**src/rtl/bram_load_store_unit.sv**
```systemverilog
// Load/store adapter between the core's byte-addressed port and a 32-bit byte-masked BRAM.
// Accesses that straddle a word boundary are split into two consecutive BRAM accesses.
module bram_load_store_unit #(
  parameter int ADDR_WIDTH    = 32,
  parameter int D_DEPTH_WIDTH = 10
) (
  input  logic                     clk,
  input  logic                     rst,
  input  logic                     req_valid,
  output logic                     req_ready,
  input  logic                     req_we,
  input  logic [1:0]               req_size,
  input  logic                     req_unsigned,
  input  logic [ADDR_WIDTH-1:0]    req_addr,
  input  logic [31:0]              req_wdata,
  output logic                     rsp_valid,
  output logic [31:0]              rsp_rdata,
  output logic                     mem_en,
  output logic [3:0]               mem_wr_mask,
  output logic [D_DEPTH_WIDTH-1:0] mem_addr,
  output logic [31:0]              mem_dataIn,
  input  logic [31:0]              mem_dataOut
);

  // state | meaning
  // IDLE  | ready for a request
  // ACC1  | BRAM access to the first (lower) word
  // ACC2  | BRAM access to the next word of a split access
  // FIN   | assemble and extend load data, issue response
  typedef enum logic [1:0] {IDLE, ACC1, ACC2, FIN} state_t;

  state_t                   state;
  logic                     we_q;
  logic [1:0]               size_q;
  logic                     uns_q;
  logic [1:0]               off_q;
  logic [D_DEPTH_WIDTH-1:0] wa_q;
  logic                     split_q;
  logic [3:0]               mask_hi_q;
  logic [31:0]              wdata_hi_q;
  logic [31:0]              lo_q;

  logic [3:0]  base_in;
  logic [7:0]  m8_in;
  logic [63:0] wide_in;
  logic [31:0] lo_word;
  logic [63:0] pair_sh;
  logic [31:0] raw;
  logic [31:0] ext_data;

  logic unused_addr_bits;
  assign unused_addr_bits = ^req_addr[ADDR_WIDTH-1:D_DEPTH_WIDTH+2];

  assign req_ready = (state == IDLE);

  always_comb begin
    base_in = 4'b1111;
    case (req_size)
      2'd0:    base_in = 4'b0001;
      2'd1:    base_in = 4'b0011;
      default: base_in = 4'b1111;
    endcase
    m8_in   = {4'b0000, base_in} << req_addr[1:0];
    wide_in = {32'b0, req_wdata} << {req_addr[1:0], 3'b000};
  end

  // Aligned loads read one word, so both halves of the pair come from the same data.
  always_comb begin
    lo_word  = split_q ? lo_q : mem_dataOut;
    pair_sh  = {mem_dataOut, lo_word} >> {off_q, 3'b000};
    raw      = pair_sh[31:0];
    ext_data = raw;
    case (size_q)
      2'd0:    ext_data = uns_q ? {24'b0, raw[7:0]}  : {{24{raw[7]}}, raw[7:0]};
      2'd1:    ext_data = uns_q ? {16'b0, raw[15:0]} : {{16{raw[15]}}, raw[15:0]};
      default: ext_data = raw;
    endcase
  end

  always_ff @(posedge clk or posedge rst) begin
    if (rst) begin
      state       <= IDLE;
      we_q        <= 1'b0;
      size_q      <= 2'd0;
      uns_q       <= 1'b0;
      off_q       <= 2'd0;
      wa_q        <= '0;
      split_q     <= 1'b0;
      mask_hi_q   <= 4'b0;
      wdata_hi_q  <= 32'b0;
      lo_q        <= 32'b0;
      rsp_valid   <= 1'b0;
      rsp_rdata   <= 32'b0;
      mem_en      <= 1'b0;
      mem_wr_mask <= 4'b0;
      mem_addr    <= '0;
      mem_dataIn  <= 32'b0;
    end else begin
      rsp_valid <= 1'b0;
      case (state)
        IDLE: begin
          if (req_valid) begin
            we_q        <= req_we;
            size_q      <= req_size;
            uns_q       <= req_unsigned;
            off_q       <= req_addr[1:0];
            wa_q        <= req_addr[D_DEPTH_WIDTH+1:2];
            split_q     <= |m8_in[7:4];
            mask_hi_q   <= req_we ? m8_in[7:4] : 4'b0;
            wdata_hi_q  <= wide_in[63:32];
            mem_en      <= 1'b1;
            mem_addr    <= req_addr[D_DEPTH_WIDTH+1:2];
            mem_wr_mask <= req_we ? m8_in[3:0] : 4'b0;
            mem_dataIn  <= wide_in[31:0];
            state       <= ACC1;
          end
        end
        ACC1: begin
          if (split_q) begin
            mem_addr    <= wa_q + D_DEPTH_WIDTH'(1);
            mem_wr_mask <= mask_hi_q;
            mem_dataIn  <= wdata_hi_q;
            state       <= ACC2;
          end else begin
            mem_en      <= 1'b0;
            mem_wr_mask <= 4'b0;
            state       <= FIN;
          end
        end
        ACC2: begin
          lo_q        <= mem_dataOut;
          mem_en      <= 1'b0;
          mem_wr_mask <= 4'b0;
          state       <= FIN;
        end
        FIN: begin
          rsp_rdata <= we_q ? 32'b0 : ext_data;
          rsp_valid <= 1'b1;
          state     <= IDLE;
        end
        default: state <= IDLE;
      endcase
    end
  end

endmodule
```
**config.mk**
```make
export PLATFORM = asap7
export DESIGN_NAME = bram_load_store_unit
export DESIGN_NICKNAME = d
export VERILOG_FILES = /design/src/rtl/bram_load_store_unit.sv
export SDC_FILE = /design/constraint.sdc
export NUM_CORES = 1
export LEC_CHECK = 0
export BUFFER_PORTS_ARGS = -buffer_cell BUFx2_ASAP7_75t_R
export CAP_MARGIN = 20
export CORE_UTILIZATION = 58
export CORNER = WC
export CTS_BUF_LIST = BUFx4_ASAP7_75t_R BUFx8_ASAP7_75t_R BUFx16f_ASAP7_75t_R
export DETAILED_ROUTE_END_ITERATION = 8
export GPL_TIMING_DRIVEN = 0
export PLACE_DENSITY = 0.83
export SLEW_MARGIN = 20
export SYNTH_ARGS = -nofsm -noshare
export SYNTH_HDL_FRONTEND = slang
export SYNTH_SLANG_ARGS = --single-unit
export TNS_END_PERCENT = 30
```
**constraint.sdc**
```tcl
# times in ps, capacitances in fF
create_clock -name clk -period 940 [get_ports clk]
set_input_delay 94 -clock clk [delete_from_list [all_inputs] [get_ports clk]]
set_output_delay 94 -clock clk [all_outputs]
set_load 3 [all_outputs]
```
==> flow_summary.json, run 1 <==
{
  "die-area_um2": 304,
  "crit_top_cell": "BUFx2",
  "nFillCells": 1142,
  "synthDistinctLibCells": 40,
  "nNetsFinal": 1592,
  "dp_cells": 1472,
  "design_area_um2": 177,
  "hold_viol": 0,
  "highest_layer": "M6",
  "hold_path_class": "in2reg",
  "root_buffer": "BUFx4",
  "synth_area_leaders": "DFFASRHQNx1, OA21x2, AO21x1",
  "cp_cell_sequence": "BUFx2 -> BUFx2 -> BUFx2 -> AOI21x1 -> NAND2x1 -> AO21x1 -> OA21x2",
  "gp_congestion": 0.653,
  "min_period_ps": 531,
  "wirelength_um": 3820,
  "numCtsBuffers": 17,
  "start_util_pct": 59.5,
  "rsz0062_at_grt": "false",
  "track_usage_pct": 15.2,
  "setup_violations": 0,
  "grt_pass1_wl_um": 5860,
  "maxSlewViolCount": 0,
  "cp_top_family": "buffers and inverters",
  "coreArea_um2": 233,
  "maxSlewHeadroom_pct": 50.4,
  "crit_cells": 7,
  "cp-start-kind": "flip-flop",
  "powerDensity_nw_per_um2": 6370,
  "reg2reg_depth": 7,
  "ir_drop_v": 0.00269,
  "ctsResizeCount": 0,
  "async_flop_share_pct": 100,
  "synth.most_common_cell": "DFFASRHQNx1",
  "hold_depth": 3,
  "clk_latency_ps": 161,
  "first_pass_iters": 4,
  "crit_arrival_ps": 654,
  "die_h_um": 17.4,
  "wl_per_cell_um": 2.37,
  "drc": 0,
  "leakagePower_nw": 1760,
  "wl_m4_um": 704,
  "synth_top_area_share_pct": 43.3,
  "cts_tree": "built",
  "fp.dieW_um": 17.4,
  "syn_area_per_cell_um2": 0.134,
  "m3_length_um": 1810,
  "path_buf_inv": 3,
  "synth_commonest_cells": "DFFASRHQNx1, OA21x2, AO21x1",
  "post_dp_cell_area_um2": 162,
  "cts_buffer_depth": 2,
  "ys_ff_latch": 158,
  "slowest_stage": "DFFASRHQNx1",
  "area_delta_synth_final_pct": 27.8,
  "synthFlopType": "DFFASRHQNx1",
  "vias_per_cell": 7.65,
  "cap_violations": 0,
  "worstMarginPinSlew_ps": 159,
  "grt_max_degree": 34,
  "dp_hpwl_um": 2820,
  "wl_m2_um": 1120,
  "numPortBuffers": 163,
  "synth_top_cell_by_area": "DFFASRHQNx1",
  "cp_slowest_stage_delay_ps": 122,
  "clock_skew_ps": 11.8,
  "fmax_mhz": 1880,
  "cp-end-kind": "flip-flop",
  "routed-via-count": 12300,
  "ioPinCount": 184,
  "h-tree-depth": 4,
  "required_ps": 1063,
  "critical_path_peak_fanout": 10,
  "synth_area_um2": 138,
  "syn_inst": 1035,
  "final_cells": 1613,
  "final_layout_size_suffix_gt1_share_pct": 45.7,
  "period_share_pct": 56.5,
  "ys_warn_count": 1,
  "drtIter0Drc": 345,
  "path_clk_slew_ps": 23,
  "hold_ws_ps": 4.13,
  "ys_seq_area_share_pct": 43.3,
  "grt-ovfl-total": 0,
  "status": "complete, no violations",
  "clock_sinks": 158,
  "worstSetupPathType": "reg2reg",
  "fp-row-count": 56,
  "grt_pass1_vias": 11100,
  "ant_nets": 0,
  "antenna_cells": 0
}
==> metal layers <==
| layer | global-route usage [%] | up-vias |
|---|---|---|
| M1 | - | 4281 |
| M2 | 35.5 | 6459 |
| M3 | 29.9 | 1408 |
| M4 | 5.25 | 186 |
| M5 | 4.18 | 9 |
| M6 | 0 | 0 |
| M7 | 0 | - |
==> stage by stage <==
step | TNS (ps) | setup slack [ps] | total power, mW | utilization (%)
after detailed placement | 0 | 432 | 0.931 | 69.6
after floorplan | 0 | 89.0 | 0.808 | -
after CTS | 0 | 421 | 1.12 | 75.8
after global placement | -20121 | -138 | 0.925 | 68.9
after global routing | 0 | 401 | 1.16 | 76.0
final | 0 | 409 | 1.13 | 76.0
==> worst register-to-register path, stage by stage, from the launching register on <==
cell and delay (ps):
DFFASRHQNx1 122, BUFx2 78, BUFx2 70, BUFx2 78, AOI21x1 50, NAND2x1 26, AO21x1 36, OA21x2 34
==> cell type report <==
| class | count | area, µm² | share of cell area, % |
|---|---|---|---|
| Clock inverter | 11 | 1.24 | 0.700 |
| Multi-Input combinational cell | 658 | 66.1 | 37.4 |
| Buffer | 83 | 6.39 | 3.61 |
| Sequential cell | 158 | 59.9 | 33.8 |
| Inverter | 135 | 6.04 | 3.41 |
| Clock buffer | 20 | 5.69 | 3.21 |
| Timing Repair Buffer | 278 | 21.4 | 12.1 |
| Tap cell | 112 | 3.27 | 1.85 |
| Tie cell | 158 | 6.91 | 3.91 |
==> power by group <==
part / internal, mW / switching (mW) / total (mW)
Sequential: 0.261 / 0.0430 / 0.304
Combinational: 0.312 / 0.329 / 0.643
Clock: 0.110 / 0.0702 / 0.180
Total: 0.683 / 0.443 / 1.13
==> logic make-up after synthesis <==
| family | synth area share [%] |
|---|---|
| XOR/XNOR | 0.358 |
| buffers and inverters | 8.94 |
| AND/OR/NAND/NOR | 15.8 |
| other | 0.0316 |
| flip-flops | 43.3 |
| AO/OA/AOI/OAI | 31.6 |
==> placed cells by master (no fill, tap or decap), drive strengths merged, types with 9 or more instances in the layout <==
master	instances
AND2	78
AND3	21
AO21	132
AO22	14
AO221	27
AO32	12
AOI21	27
BUF	381
DFFASRHQN	158
INV	145
NAND2	91
NOR2	9
OA21	135
OA211	39
OR2	18
OR3	20
TIEHI	158
==> repair_timing <==
action | 4_1_cts | 5_1_grt
hold buffers | 103 | 7
hold endpoints to repair | 91 | 11
setup buffers | 0 | 0
==> sequential cells by signal, summed over array words and instances (netlist names) <==
register and count:
lo_q 32, mem_dataIn 32, rsp_rdata 32, wdata_hi_q 24
mem_addr 10, wa_q 10, mem_wr_mask 4, mask_hi_q 3
off_q 2, size_q 2, state 2, mem_en 1
rsp_valid 1, split_q 1, uns_q 1, we_q 1
==> path summary, 6_finish.rpt <==
path	slack (ps)	start	endpoint
worst max-delay path	409	split_q	rsp_rdata[16]
worst min-delay path	4	req_size[0]	size_q[0]
worst max register to register	409	split_q	rsp_rdata[16]
worst min register to register	83	mem_en	mem_en
max in group asynchronous	742	rst	lo_q[25]
min in group asynchronous	26	rst	wa_q[6]
Power figures use the tool's default switching activity.
==> inputs of run 2 (changes only) <==
==> constraint.sdc (replaced) <==
# times in ps, capacitances in fF
create_clock -name clk -period 520 [get_ports clk]
set_input_delay 52 -clock clk [delete_from_list [all_inputs] [get_ports clk]]
set_output_delay 52 -clock clk [all_outputs]
set_load 3 [all_outputs]
==> run 2 against run 1 <==
  * Non-clock buffer count up 102
  * Sequential share of layout area decreased by 1.4 points
  * Clock power is 80% higher
  * Flip-flop and latch count did not move
  * Setup slack worse by 400 ps
  * Combinational power up 93%
==> flow_summary.json, run 2 (synthesis results as in run 1) <==
{
  "clock_sinks": 158,
  "routed-via-count": 12900,
  "leakagePower_nw": 1850,
  "fp-row-count": 56,
  "nFillCells": 1104,
  "cp_slowest_stage_delay_ps": 122,
  "reg_top3": "lo_q x32, mem_dataIn x32, rsp_rdata x32",
  "cp-start-kind": "flip-flop",
  "ioPinCount": 184,
  "cp_top_family": "simple AND/OR/NAND/NOR gates",
  "period_share_pct": 98.7,
  "crit_arrival_ps": 638,
  "slowest_stage": "DFFASRHQNx1",
  "fp.dieW_um": 17.4,
  "numCtsBuffers": 17,
  "cp_cell_sequence": "INVx2 -> OR2x2 -> AO21x1 -> AND4x2 -> AO21x2 -> BUFx3 -> OA21x2",
  "gp_congestion": 0.643,
  "start_util_pct": 59.5,
  "worstSetupPathType": "reg2reg",
  "grt-ovfl-total": 0,
  "rsz0062_at_grt": "false",
  "root_buffer": "BUFx4",
  "cp-end-kind": "flip-flop",
  "cap_violations": 0,
  "h-tree-depth": 4,
  "hold_ws_ps": 2.09,
  "path_buf_inv": 2,
  "required_ps": 645,
  "wl_per_cell_um": 2.36,
  "ir_drop_v": 0.00497,
  "cts_tree": "built",
  "final_util_pct": 79.2,
  "status": "complete, no violations",
  "hold_viol": 0,
  "fin_setup_tns_ps": 0,
  "min_period_ps": 513,
  "maxSlewHeadroom_pct": 50.1,
  "wirelength_um": 4050,
  "ant_nets": 0,
  "grt_max_degree": 48,
  "fmax_mhz": 1950,
  "dp_hpwl_um": 2800,
  "worstMarginPinSlew_ps": 160,
  "grt_pass1_vias": 11700,
  "hold_path_class": "in2reg",
  "die-area_um2": 304,
  "setup_violations": 0,
  "clock_skew_ps": 11.7,
  "first_pass_iters": 5,
  "die_h_um": 17.4,
  "critical_path_peak_fanout": 10,
  "p_total_mw": 2.11,
  "antenna_cells": 0,
  "numPortBuffers": 163,
  "area_delta_synth_final_pct": 33.2,
  "final_common_cell": "BUFx2",
  "grt_pass1_wl_um": 6130,
  "coreArea_um2": 233,
  "drtIter0Drc": 419,
  "drc": 0,
  "r2r_setup_slack_ps": 7,
  "maxSlewViolCount": 0,
  "track_usage_pct": 15.9,
  "path_clk_slew_ps": 23,
  "final_layout_size_suffix_gt1_share_pct": 49.2,
  "clk_latency_ps": 162,
  "cts_buffer_depth": 2,
  "vias_per_cell": 7.49,
  "powerDensity_nw_per_um2": 11500,
  "final_cell_mix": "BUFx2, DFFASRHQNx1, TIEHIx1",
  "nNetsFinal": 1694
}
==> run 2: final timing paths <==
kind	to	cells past startpoint	startpoint
max	rsp_rdata[25]	7	split_q
min	wdata_hi_q[20]	5	req_wdata[28]
max reg2reg	rsp_rdata[25]	7	split_q
min reg2reg	rsp_rdata[6]	1	rsp_rdata[6]
max in group asynchronous	wa_q[4]	7	rst
min in group asynchronous	lo_q[22]	6	rst
==> run 2: through the flow <==
| step | std cells | worst slack [ps] | cell area (µm²) |
|---|---|---|---|
| 3_5_place_dp | 1470 | 9.05 | 162 |
| 5_1_grt | 1716 | 0.714 | 184 |
| 2_1_floorplan | 1192 | 62.8 | 145 |
| 3_3_place_gp | 1467 | -37.5 | 160 |
| 4_1_cts | 1713 | 7.28 | 184 |
| 6_report | 1716 | 6.54 | 184 |
==> run 2: what timing repair did <==
item / 4_1_cts / 5_1_grt
setup endpoints to repair: 1 / 10
hold buffers: 211 / 1
endpoints found under the hold margin: 237 / 1
setup buffers: 0 / 2
==> run 2: where the power goes <==
part | internal [mW] | switching [mW] | total, mW
registers | 0.471 | 0.0784 | 0.550
logic | 0.616 | 0.623 | 1.24
clock network | 0.189 | 0.134 | 0.324
==> run 2: worst reg2reg max path: cells and delay by family, from the launching register on <==
kind | cells | stage delay (ps)
compound gates | 3 | 125
simple gates | 2 | 126
buf+inv | 2 | 105
flops | 1 | 122
==> run 2: layout make-up <==
class                   instances  area (µm²)  share of cell area [%]
inverters                     135        6.07                    3.29
plain buffers                  83        6.42                    3.48
clock inverters                15        1.81                   0.981
tie cells                     158        6.91                    3.75
well taps                     112        3.27                    1.77
flip-flops and latches        158        59.9                    32.5
repair buffers                380        28.6                    15.5
clock buffers                  17        5.23                    2.84
multi-input cells             658        66.1                    35.9
==> run 2: layer usage <==
layer / wire length, µm / GRT usage, % / vias to the layer above
M1: - / - / 4486
M3: 1990 / 32.8 / 1441
M7: 0 / 0 / -
M4: 716 / 5.51 / 213
M2: 1160 / 35.3 / 6713
M5: 177 / 4.33 / 2
M6: 0 / 0 / 0
==> inputs of run 3 (changes only) <==
--- a/config.mk
+++ b/config.mk
@@ -7,12 +7,14 @@
 export LEC_CHECK = 0
 export BUFFER_PORTS_ARGS = -buffer_cell BUFx2_ASAP7_75t_R
 export CAP_MARGIN = 20
-export CORE_UTILIZATION = 58
+export CORE_UTILIZATION = 62
 export CORNER = WC
 export CTS_BUF_LIST = BUFx4_ASAP7_75t_R BUFx8_ASAP7_75t_R BUFx16f_ASAP7_75t_R
+export CTS_CLUSTER_DIAMETER = 25
 export DETAILED_ROUTE_END_ITERATION = 8
 export GPL_TIMING_DRIVEN = 0
-export PLACE_DENSITY = 0.83
+export PLACE_DENSITY = 0.88
+export SKIP_LAST_GASP = 1
 export SLEW_MARGIN = 20
 export SYNTH_ARGS = -nofsm -noshare
 export SYNTH_HDL_FRONTEND = slang
==> constraint.sdc (replaced) <==
# times in ps, capacitances in fF
create_clock -name clk -period 599 [get_ports clk]
set_input_delay 59.9 -clock clk [delete_from_list [all_inputs] [get_ports clk]]
set_output_delay 59.9 -clock clk [all_outputs]
set_load 3 [all_outputs]
==> run 3 against run 2 <==
  * Global-route usage up 1.4 points
  * Register-to-register slack better by 53 ps
  * Cell area down 0.55%
  * Wire length up 1.1%
  * Worst hold slack better by 1.9 ps
  * Non-clock buffer count decreased by 15
  * Clock skew rose by 0.60 ps
  * Total power shrank 13%
  * Critical path type unchanged
  * Critical endpoint is now rsp_rdata[16]
==> flow_summary.json, run 3 (synthesis results as in run 1) <==
{
  "final_cell_mix": "BUFx2, DFFASRHQNx1, TIEHIx1",
  "cp-start-kind": "flip-flop",
  "numPortBuffers": 163,
  "worstMarginPinSlew_ps": 157,
  "fmax_mhz": 1850,
  "grt_pass1_wl_um": 6250,
  "crit_arrival_ps": 663,
  "root_buffer": "BUFx4",
  "final_util_pct": 82.8,
  "grt_max_degree": 49,
  "reg_top3": "lo_q x32, mem_dataIn x32, rsp_rdata x32",
  "period_share_pct": 90.1,
  "clk_latency_ps": 161,
  "worstSetupPathType": "reg2reg",
  "track_usage_pct": 17.3,
  "routed-via-count": 13100,
  "status": "complete, no violations",
  "post_cts.repair.setup_buffers": 0,
  "cp-end-kind": "flip-flop",
  "first_pass_iters": 6,
  "fin_setup_tns_ps": 0,
  "cts_buffer_depth": 2,
  "die_h_um": 16.9,
  "area_delta_synth_final_pct": 32.4,
  "leakagePower_nw": 1840,
  "powerDensity_nw_per_um2": 10000,
  "required_ps": 723,
  "wirelength_um": 4090,
  "grt_pass1_vias": 12100,
  "postCtsHoldBufs": 199,
  "vias_per_cell": 7.70,
  "clock_skew_ps": 12.3,
  "start_util_pct": 62.5,
  "dp_hpwl_um": 2780,
  "ioPinCount": 184,
  "numCtsBuffers": 17,
  "gp_congestion": 0.617,
  "rsz0062_at_grt": "false",
  "fp-row-count": 55,
  "hold_viol": 0,
  "wl_m4_um": 815,
  "cts_tree": "built",
  "maxSlewViolCount": 0,
  "critical_path_peak_fanout": 10,
  "wl_per_cell_um": 2.41,
  "coreArea_um2": 221,
  "drtIter0Drc": 409,
  "hold_path_class": "in2reg",
  "cap_violations": 0,
  "maxSlewHeadroom_pct": 50.9,
  "m3_length_um": 1980,
  "drc": 0,
  "h-tree-depth": 4,
  "clock_sinks": 158,
  "ant_nets": 0,
  "fp.dieW_um": 16.9,
  "wl_m2_um": 1060,
  "die-area_um2": 287,
  "setup_violations": 0,
  "grt-ovfl-total": 0,
  "antenna_cells": 0,
  "ir_drop_v": 0.00405,
  "p_total_mw": 1.84,
  "nNetsFinal": 1679,
  "final_layout_size_suffix_gt1_share_pct": 48.7,
  "r2r_setup_slack_ps": 59,
  "path_clk_slew_ps": 23,
  "min_period_ps": 540,
  "final_common_cell": "BUFx2"
}
-- run 3: cell count changes in the layout (fill, tap and decap cells not counted), sizes merged --
cell	previous run	this run
INV	148	144
BUF	480	469
-- run 3: metal layers --
layer / share of wire [%] / up-vias / global-route usage, %
M7: 0 / - / 0
M6: 0.32 / 0 / 0
M5: 5.4 / 17 / 5.36
M4: 20 / 303 / 6.70
M3: 48 / 1678 / 35.6
M2: 26 / 6634 / 37.3
M1: - / 4457 / -
-- run 3: area by class of cell --
class                           count  area [µm²]
Multi-Input combinational cell    658        66.1
Sequential cell                   158        59.9
Fill cell                         904        38.0
Timing Repair Buffer              365        27.5
Tie cell                          158        6.91
Buffer                             83        6.39
Inverter                          135        6.07
Clock buffer                       21        5.79
Tap cell                          110        3.21
Clock inverter                     11        1.41
-- run 3: path summary, 6_finish.rpt --
check / start / to / depth (start not counted)
hold reg to reg: rsp_rdata[5] / rsp_rdata[5] / 1
max in group asynchronous: rst / rsp_rdata[2] / 7
hold / removal: req_wdata[14] / mem_dataIn[14] / 5
setup reg to reg: split_q / rsp_rdata[16] / 7
min in group asynchronous: rst / lo_q[16] / 6
setup / recovery: split_q / rsp_rdata[16] / 7
-- run 3: worst max-delay path, stage by stage (launching register included) --
cell,delay [ps]
DFFASRHQNx1,125
BUFx2,79
BUFx2,70
BUFx2,77
AOI21x1,46
NAND2x1,24
AO21x1,38
OA21x2,36
-- run 3: per-stage QoR --
stage,instances,setup WS (ps),cell area (µm²),hold slack [ps]
floorplan,1192,142,145,69.3
global placement,1465,35.5,160,83.6
detailed placement,1468,91.9,162,84.2
CTS,1699,81.6,183,0.647
global route,1699,59.9,183,1.88
finish,1699,59.4,183,3.99
-- run 3: where the power goes --
part	switching (mW)	leakage (nW)	internal, mW
clock network	0.112	141	0.174
logic	0.544	1320	0.531
registers	0.0693	377	0.409
total	0.725	1840	1.11
